**src/rtl/matrix_scanner.sv**
```systemverilog
// matrix_scanner: 16x16 LED matrix row scanner.
// Each row: LOAD (1 cycle) -> SHIFT (32*SCLK_DIV) -> LATCH (SCLK_DIV) -> DWELL (DWELL).
// The whole image is snapshotted at the LOAD of row 0 so each frame is consistent.
// Optional macro GREEN_PLANE_EN adds greenArray/sdata_g, shifted bit-aligned with red.
module matrix_scanner #(
  parameter int unsigned SCLK_DIV = 4,
  parameter int unsigned DWELL    = 1024
) (
  input  logic              clk,
  input  logic              reset,
  input  logic [15:0][15:0] redArray,
  output logic              sclk,
  output logic              sdata_r,
  output logic              slatch,
  output logic [15:0]       rowSel,
  output logic              frameDone
`ifdef GREEN_PLANE_EN
  ,
  input  logic [15:0][15:0] greenArray,
  output logic              sdata_g
`endif
);

  typedef enum logic [1:0] {
    S_LOAD,
    S_SHIFT,
    S_LATCH,
    S_DWELL
  } state_t;

  localparam logic [7:0]  DIV_LAST   = 8'(SCLK_DIV - 1);
  localparam logic [15:0] DWELL_LAST = 16'(DWELL - 1);

  state_t            state_q, state_d;
  logic [3:0]        row_q, row_d;
  logic [7:0]        div_q, div_d;
  logic [4:0]        half_q, half_d;
  logic [15:0]       dwell_q, dwell_d;
  logic              sclk_q, sclk_d;
  logic              slatch_q, slatch_d;
  logic [15:0]       rowsel_q, rowsel_d;
  logic              frame_done_q, frame_done_d;

  logic [15:0][15:0] snap_r_q, snap_r_d;
  logic [15:0]       shreg_r_q, shreg_r_d;
  logic              sdata_r_q, sdata_r_d;
  logic [15:0]       load_r;

`ifdef GREEN_PLANE_EN
  logic [15:0][15:0] snap_g_q, snap_g_d;
  logic [15:0]       shreg_g_q, shreg_g_d;
  logic              sdata_g_q, sdata_g_d;
  logic [15:0]       load_g;
`endif

  // Datapath strobes shared by every colour plane
  logic snap_en, load_en, shift_en;

  // Sequencer: state, counters and control outputs for the cycle being entered
  always_comb begin
    state_d      = state_q;
    row_d        = row_q;
    div_d        = div_q;
    half_d       = half_q;
    dwell_d      = dwell_q;
    sclk_d       = sclk_q;
    slatch_d     = slatch_q;
    rowsel_d     = rowsel_q;
    snap_en      = 1'b0;
    load_en      = 1'b0;
    shift_en     = 1'b0;
    case (state_q)
      S_LOAD: begin
        snap_en = (row_q == 4'd0);
        load_en = 1'b1;
        sclk_d  = 1'b0;
        div_d   = '0;
        half_d  = '0;
        state_d = S_SHIFT;
      end
      S_SHIFT: begin
        if (div_q == DIV_LAST) begin
          div_d = '0;
          if (half_q == 5'd31) begin
            sclk_d   = 1'b0;
            slatch_d = 1'b1;
            state_d  = S_LATCH;
          end else begin
            half_d   = half_q + 5'd1;
            sclk_d   = ~half_q[0];
            // a new low half-period starts the next bit
            shift_en = half_q[0];
          end
        end else begin
          div_d = div_q + 8'd1;
        end
      end
      S_LATCH: begin
        if (div_q == DIV_LAST) begin
          div_d    = '0;
          slatch_d = 1'b0;
          rowsel_d = 16'd1 << row_q;
          dwell_d  = '0;
          state_d  = S_DWELL;
        end else begin
          div_d = div_q + 8'd1;
        end
      end
      S_DWELL: begin
        if (dwell_q == DWELL_LAST) begin
          dwell_d  = '0;
          rowsel_d = '0;
          row_d    = row_q + 4'd1;
          state_d  = S_LOAD;
        end else begin
          dwell_d = dwell_q + 16'd1;
        end
      end
      default: state_d = S_LOAD;
    endcase
    // registered pulse lands on the final DWELL cycle of row 15
    frame_done_d = (state_d == S_DWELL) && (dwell_d == DWELL_LAST) && (row_q == 4'd15);
  end

  // Red plane: snapshot, per-row load and MSB-first shift
  always_comb begin
    snap_r_d  = snap_en ? redArray : snap_r_q;
    load_r    = (row_q == 4'd0) ? redArray[0] : snap_r_q[row_q];
    shreg_r_d = shreg_r_q;
    sdata_r_d = sdata_r_q;
    if (load_en) begin
      shreg_r_d = {load_r[14:0], 1'b0};
      sdata_r_d = load_r[15];
    end else if (shift_en) begin
      shreg_r_d = {shreg_r_q[14:0], 1'b0};
      sdata_r_d = shreg_r_q[15];
    end
  end

`ifdef GREEN_PLANE_EN
  // Green plane: identical handling, bit-aligned with red
  always_comb begin
    snap_g_d  = snap_en ? greenArray : snap_g_q;
    load_g    = (row_q == 4'd0) ? greenArray[0] : snap_g_q[row_q];
    shreg_g_d = shreg_g_q;
    sdata_g_d = sdata_g_q;
    if (load_en) begin
      shreg_g_d = {load_g[14:0], 1'b0};
      sdata_g_d = load_g[15];
    end else if (shift_en) begin
      shreg_g_d = {shreg_g_q[14:0], 1'b0};
      sdata_g_d = shreg_g_q[15];
    end
  end
`endif

  // All state and registered outputs, cleared asynchronously
  always_ff @(posedge clk or posedge reset) begin
    if (reset) begin
      state_q      <= S_LOAD;
      row_q        <= '0;
      div_q        <= '0;
      half_q       <= '0;
      dwell_q      <= '0;
      sclk_q       <= 1'b0;
      slatch_q     <= 1'b0;
      rowsel_q     <= '0;
      frame_done_q <= 1'b0;
      snap_r_q     <= '0;
      shreg_r_q    <= '0;
      sdata_r_q    <= 1'b0;
`ifdef GREEN_PLANE_EN
      snap_g_q     <= '0;
      shreg_g_q    <= '0;
      sdata_g_q    <= 1'b0;
`endif
    end else begin
      state_q      <= state_d;
      row_q        <= row_d;
      div_q        <= div_d;
      half_q       <= half_d;
      dwell_q      <= dwell_d;
      sclk_q       <= sclk_d;
      slatch_q     <= slatch_d;
      rowsel_q     <= rowsel_d;
      frame_done_q <= frame_done_d;
      snap_r_q     <= snap_r_d;
      shreg_r_q    <= shreg_r_d;
      sdata_r_q    <= sdata_r_d;
`ifdef GREEN_PLANE_EN
      snap_g_q     <= snap_g_d;
      shreg_g_q    <= shreg_g_d;
      sdata_g_q    <= sdata_g_d;
`endif
    end
  end

  assign sclk      = sclk_q;
  assign sdata_r   = sdata_r_q;
  assign slatch    = slatch_q;
  assign rowSel    = rowsel_q;
  assign frameDone = frame_done_q;
`ifdef GREEN_PLANE_EN
  assign sdata_g   = sdata_g_q;
`endif

endmodule

```
**config.mk**
```make
export PLATFORM = asap7
export DESIGN_NAME = matrix_scanner
export DESIGN_NICKNAME = d
export VERILOG_FILES = /design/src/rtl/matrix_scanner.sv
export SDC_FILE = /design/constraint.sdc
export NUM_CORES = 1
export LEC_CHECK = 0
export BUFFER_PORTS_ARGS = -buffer_cell BUFx2_ASAP7_75t_R
export CAP_MARGIN = 20
export CORE_ASPECT_RATIO = 1.2
export CORE_UTILIZATION = 50
export CORNER = WC
export CTS_CLUSTER_DIAMETER = 8
export DETAILED_ROUTE_END_ITERATION = 10
export HOLD_SLACK_MARGIN = 5.0
export PLACE_DENSITY = 0.74
export SYNTH_ARGS = -nofsm -noshare
export SYNTH_HDL_FRONTEND = slang
export SYNTH_SLANG_ARGS = --single-unit
```
**constraint.sdc**
```tcl
# times in ps, capacitances in fF
create_clock -name clk -period 3760 [get_ports clk]
set_clock_uncertainty 10 [all_clocks]
set_input_delay 188 -clock clk [delete_from_list [all_inputs] [get_ports clk]]
set_output_delay 188 -clock clk [all_outputs]
set_load 2 [all_outputs]
```
==> flow_summary.json, run 1 <==
{
  "first_pass_iters": 4,
  "yosysUniqueCellTypes": 44,
  "synth_area_leaders": "DFFASRHQNx1 49%, OA21x2 12%, NAND2x1 7.5%",
  "path_max_fanout": 89,
  "maxCapViolations": 0,
  "layoutNonFillerInstCount": 2415,
  "tightest_slew_ps": 296,
  "final_min_period_over_clock_period": 0.294,
  "io-pin-count": 278,
  "rsz0062_at_grt": "false",
  "cts_buffer_depth": 3,
  "yosysMostFrequentCell": "DFFASRHQNx1",
  "core_um2": 495,
  "cts_tree": "built",
  "wl_m2_um": 2100,
  "path_class": "flip-flop to flip-flop",
  "clock_latency_ps": 135,
  "routed_via_density": 7.70,
  "end_kind": "flip-flop",
  "synth_area_um2": 250,
  "cts_setup_buffers": 0,
  "fill_cells": 2607,
  "wire_per_inst_um": 2.64,
  "max_freq_mhz": 905,
  "ys_ff_latch": 325,
  "synth_cells": 1710,
  "grt_pass1_vias": 16600,
  "ant_nets": 0,
  "final-setup-viol-count": 0,
  "cts_hold_buf": 0,
  "ys_warn_count": 1,
  "drive_above_1_share": 0.345,
  "required_ps": 3844,
  "hpwlAfterDp_um": 4530,
  "cts_resized": 0,
  "cts_root_buf": "BUFx8",
  "fin_nets": 2477,
  "fin_total_pwr_mw": 0.154,
  "drc": 0,
  "grt_usage": 0.126,
  "p_leak_nw": 2720,
  "crit_top_cell": "BUFx5",
  "status": "complete, no violations",
  "pwr-share-clk": 0.441,
  "cp_data_arrival_time_ps": 1189,
  "async_flop_share": 1.00,
  "seq_power_share": 0.430,
  "stdcell_area_um2": 292,
  "switching_share": 0.276,
  "start_util": 0.505,
  "dieHeight_um": 26.5,
  "synthFlopType": "DFFASRHQNx1",
  "syn_area_per_cell_um2": 0.146,
  "pwr-share-comb": 0.129,
  "crit_slowest_cell": "BUFx5",
  "wirelength_um": 6380,
  "drt_iter0_markers": 579,
  "drv_slew": 0,
  "die-area_um2": 593,
  "maxSlewHeadroom": 0.0763,
  "cts_max_level": 1,
  "start_kind": "flip-flop",
  "place.gp.congestion": 0.584,
  "setup_tns_ps": 0,
  "io_buffer_count": 277,
  "syn2layout_area_growth_pct": 16.7,
  "synth_top_area_share": 0.493,
  "grt_pass1_wl_um": 9500,
  "grt_max_degree": 103,
  "synth_commonest_cells": "325 x DFFASRHQNx1, 300 x OA21x2, 213 x NAND2x1, 192 x AO21x1, 176 x INVx1",
  "hold_class": "flip-flop to flip-flop",
  "numPlacedInstances": 2374,
  "seq_area_frac_synth": 0.493,
  "power_density_nw_per_um2": 527,
  "path_clk_slew_ps": 23,
  "cts_buffers": 23,
  "antenna_cells": 0,
  "slowest_delay_ps": 163,
  "wl_m4_um": 806,
  "die_w_um": 22.4,
  "power.switching_mw": 0.0423,
  "rows": 90,
  "postPlaceCellArea_um2": 281,
  "clock-sinks": 325,
  "gr-total-overflow": 0,
  "m3_length_um": 3260,
  "peakVddDrop_v": 0.000277,
  "synth_top_cell_by_area": "DFFASRHQNx1",
  "finalCriticalPeriod_ps": 1105,
  "intPower_mw": 0.108,
  "crit_chain": "BUFx5 > AND2x2 > AND3x1 > BUFx5 > NAND2x2 > BUFx5 > BUFx5 > OA21x2",
  "hold_viol_final": 0,
  "num_vias": 18600
}
power by group through the flow:
stage / registers (mW) / logic, mW / clock network, mW
floorplan: 0.0680 / 0.0139 / 0
global placement: 0.0672 / 0.0194 / 0
detailed placement: 0.0672 / 0.0196 / 0
CTS: 0.0660 / 0.0197 / 0.0681
global route: 0.0662 / 0.0208 / 0.0705
finish: 0.0660 / 0.0198 / 0.0677
per-stage QoR:
step	utilization	setup WS, ps	hold slack (ps)
floorplan	-	1975	69.1
global placement	0.569	2703	72.4
detailed placement	0.569	2707	73.4
CTS	0.589	2699	74.0
global route	0.589	2650	69.2
finish	0.589	2655	73.3
cell families (layout without fill, tap and decap cells):
family / after synthesis / in the layout / share of synthesized area
flip-flops: 325 / 325 / 0.493
buffers and inverters: 315 / 516 / 0.0725
AO/OA/AOI/OAI: 671 / 671 / 0.289
AND/OR/NAND/NOR: 394 / 394 / 0.143
XOR/XNOR: 4 / 4 / 0.00257
other: 1 / 325 / 0.000175
flip-flops by register name, indices dropped and copies added (netlist names):
| signal | count |
|---|---|
| frameDone | 1 |
| div_q | 8 |
| half_q | 5 |
| sdata_r | 1 |
| dwell_q | 16 |
| sclk | 1 |
| rowSel | 16 |
| row_q | 4 |
| slatch | 1 |
| shreg_r_q | 15 |
| state_q | 2 |
| snap_r_q | 255 |
path summary, 6_finish.rpt:
path	depth (start not counted)	slack [ps]	to	from
worst max-delay path	8	2655	snap_r_q[146]	row_q[1]
worst min-delay path	1	73	half_q[4]	half_q[4]
worst max register to register	8	2655	snap_r_q[146]	row_q[1]
worst min register to register	1	73	half_q[4]	half_q[4]
max in group asynchronous	5	3127	snap_r_q[149]	reset
min in group asynchronous	2	92	snap_r_q[25]	reset
layer usage:
metal / global-route usage / vias to the layer above / part of all wire
M3: 0.269 / 1474 / 0.51
M2: 0.292 / 10300 / 0.33
M6: 0 / 0 / 0
M1: - / 6562 / -
M7: 0 / - / 0
M5: 0.0258 / 0 / 0.033
M4: 0.0295 / 202 / 0.13
area by class of cell:
| class | instances | area [um2] | area share |
|---|---|---|---|
| flip-flops and latches | 325 | 123 | 0.423 |
| multi-input cells | 1069 | 108 | 0.372 |
| repair buffers | 299 | 22.4 | 0.0769 |
| tie cells | 325 | 14.2 | 0.0488 |
| inverters | 176 | 7.77 | 0.0267 |
| clock buffers | 27 | 7.67 | 0.0263 |
| well taps | 180 | 5.25 | 0.0180 |
| clock inverters | 14 | 2.55 | 0.00875 |
layout by cell type (no fill, tap or decap), types with 3 or more instances in the layout:
master and count:
AND2x2 24, AND4x1 6, AOI21x1 10, OAI21x1 21
AO221x1 39, CKINVDCx6p67 3, AOI22x1 6, OA222x2 6
OA33x2 3, DFFASRHQNx1 325, OA211x2 59, OA21x2 300
BUFx6f 3, OA22x2 3, BUFx16f 20, INVx6 3
AND5x1 7, OR5x1 7, AO222x2 3, AO21x1 192
NAND2x1 212, AND3x1 26, AOI221x1 4, BUFx5 7
BUFx8 6, XNOR2x2 3, OR2x2 14, TIEHIx1 325
AOI211x1 17, OR4x1 12, OR3x1 37, BUFx3 7
INVx3 3, NOR2x1 40, INVx1 173, BUFx2 282
critical path: cells and delay by family (launching register included):
| kind | cells | cell delay, ps |
|---|---|---|
| and+or+nand+nor | 3 | 298 |
| AOI/OAI and AO/OA | 1 | 71 |
| DFF | 1 | 85 |
| buffers and inverters | 4 | 489 |
(Power assumes the default switching activity.)
==> inputs of run 2 (changes only) <==
==> constraint.sdc (replaced) <==
# times in ps, capacitances in fF
create_clock -name clk -period 1105 [get_ports clk]
set_clock_uncertainty 10 [all_clocks]
set_input_delay 55.25 -clock clk [delete_from_list [all_inputs] [get_ports clk]]
set_output_delay 55.25 -clock clk [all_outputs]
set_load 2 [all_outputs]
==> flow_summary.json, run 2 (synthesis results as in run 1) <==
{
  "status": "complete, no violations",
  "end_kind": "flip-flop",
  "die-area_um2": 593,
  "hpwlAfterDp_um": 4670,
  "crit_top_cell": "BUFx2",
  "top_register": "snap_r_q",
  "intPower_mw": 0.405,
  "utilization": 0.704,
  "wirelength_um": 7540,
  "tightest_slew_ps": 291,
  "hold-worst-slack_ps": 7.59,
  "pwr-share-comb": 0.177,
  "path_max_fanout": 55,
  "max_freq_mhz": 1400,
  "drv_slew": 0,
  "cts_buffer_depth": 3,
  "pwr-share-clk": 0.433,
  "required_ps": 1190,
  "clock-sinks": 325,
  "final.setup.worst_slack_ps": 392,
  "dieHeight_um": 26.5,
  "fill_cells": 2241,
  "place.gp.congestion": 0.599,
  "routed_via_density": 7.19,
  "drc": 0,
  "final_cell_mix": "1,049 x BUFx2, 325 x DFFASRHQNx1, 325 x TIEHIx1, 300 x OA21x2, 212 x NAND2x1",
  "seq_area_um2": 123,
  "fin_nets": 3244,
  "final-setup-viol-count": 0,
  "pre_cts_ws_ps": 436,
  "ant_nets": 0,
  "power_density_nw_per_um2": 1640,
  "grt_usage": 0.141,
  "power.switching_mw": 0.164,
  "peakVddDrop_v": 0.00129,
  "first_pass_iters": 5,
  "p_leak_nw": 3480,
  "wire_per_inst_um": 2.37,
  "antenna_cells": 0,
  "core_um2": 495,
  "rows": 90,
  "hold_class": "input port to flip-flop",
  "gr-total-overflow": 0,
  "grt_pass1_vias": 19300,
  "maxSlewHeadroom": 0.0921,
  "maxCapViolations": 0,
  "setup_tns_ps": 0,
  "cts_tree": "built",
  "grt_max_degree": 116,
  "drive_above_1_share": 0.513,
  "start_kind": "flip-flop",
  "final_common_cell": "BUFx2",
  "crit_chain": "AND2x2 > AND3x1 > BUFx2 > BUFx5 > BUFx24 > AO21x1 > OA21x2 > BUFx2",
  "seq_power_share": 0.390,
  "cp_data_arrival_time_ps": 798,
  "crit_slowest_cell": "BUFx5",
  "cts_root_buf": "BUFx8",
  "largest_reg_flops": 255,
  "finalCriticalPeriod_ps": 713,
  "start_util": 0.505,
  "cts_max_level": 1,
  "path_class": "flip-flop to flip-flop",
  "clock_latency_ps": 138,
  "switching_share": 0.286,
  "grt_pass1_wl_um": 10700,
  "cts_buffers": 25,
  "die_w_um": 22.4,
  "cts_setup_buffers": 0,
  "rsz0062_at_grt": "false",
  "hold_viol_final": 0,
  "syn2layout_area_growth_pct": 39.5,
  "num_vias": 22900,
  "multi_input_area_um2": 108,
  "io_buffer_count": 277,
  "slowest_delay_ps": 103,
  "stdcell_area_um2": 348,
  "final_min_period_over_clock_period": 0.645,
  "path_clk_slew_ps": 23,
  "drt_iter0_markers": 780,
  "io-pin-count": 278,
  "postPlaceCellArea_um2": 281
}
## run 2: changes by cell type in the layout (fill, tap and decap cells not counted), sizes merged
| cell | delta |
|---|---|
| BUF | +767 |
| INV | +3 |
| CKINVDC | -1 |
## run 2: through the flow
stage,instances,power (mW)
2_1_floorplan,2034,0.271
3_3_place_gp,2372,0.289
3_5_place_dp,2372,0.290
4_1_cts,2903,0.555
5_1_grt,3184,0.584
6_report,3184,0.572
## run 2: area by class of cell
class	count	share of cell area
Clock inverter	16	0.00745
Timing Repair Buffer	1064	0.226
Tap cell	180	0.0151
Clock buffer	29	0.0236
Multi-Input combinational cell	1069	0.311
Tie cell	325	0.0408
Inverter	176	0.0224
Sequential cell	325	0.354
## run 2: power by group through the flow
stage	combinational [mW]	clock [mW]	sequential, mW
floorplan	0.0433	0	0.228
global placement	0.0623	0	0.227
detailed placement	0.0627	0	0.227
CTS	0.0851	0.246	0.223
global route	0.106	0.255	0.224
finish	0.101	0.248	0.223
## run 2: repair_timing
item | in CTS | in global routing
hold endpoints to repair | 335 | 173
hold buffers | 486 | 280
resized for setup | 0 | 0
## run 2: worst paths after layout
| check | from | end | slack [ps] | depth (start not counted) |
|---|---|---|---|---|
| min in group asynchronous | reset | div_q[5] | 28 | 5 |
| max in group asynchronous | reset | snap_r_q[190] | 823 | 6 |
| max | row_q[0] | snap_r_q[22] | 392 | 8 |
| min | redArray[3] | shreg_r_q[4] | 8 | 5 |
| min reg2reg | rowSel[12] | rowSel[12] | 74 | 1 |
| max reg2reg | row_q[0] | snap_r_q[22] | 392 | 8 |
## run 2: worst max-delay path: cells and delay by family, from the launching register on
kind	cells	cell delay, ps
AO/OA/AOI/OAI	2	78
buffers and inverters	4	301
flip-flops	1	92
AND/OR/NAND/NOR	2	141
## run 2: metal layers
metal	track usage	wire, um	vias to the layer above	part of all wire
M1	-	-	8098	-
M2	0.305	2220	12400	0.29
M3	0.311	4030	2136	0.53
M4	0.0392	1020	261	0.14
M5	0.0311	269	2	0.036
M6	0	0	0	0
M7	0	0	-	0
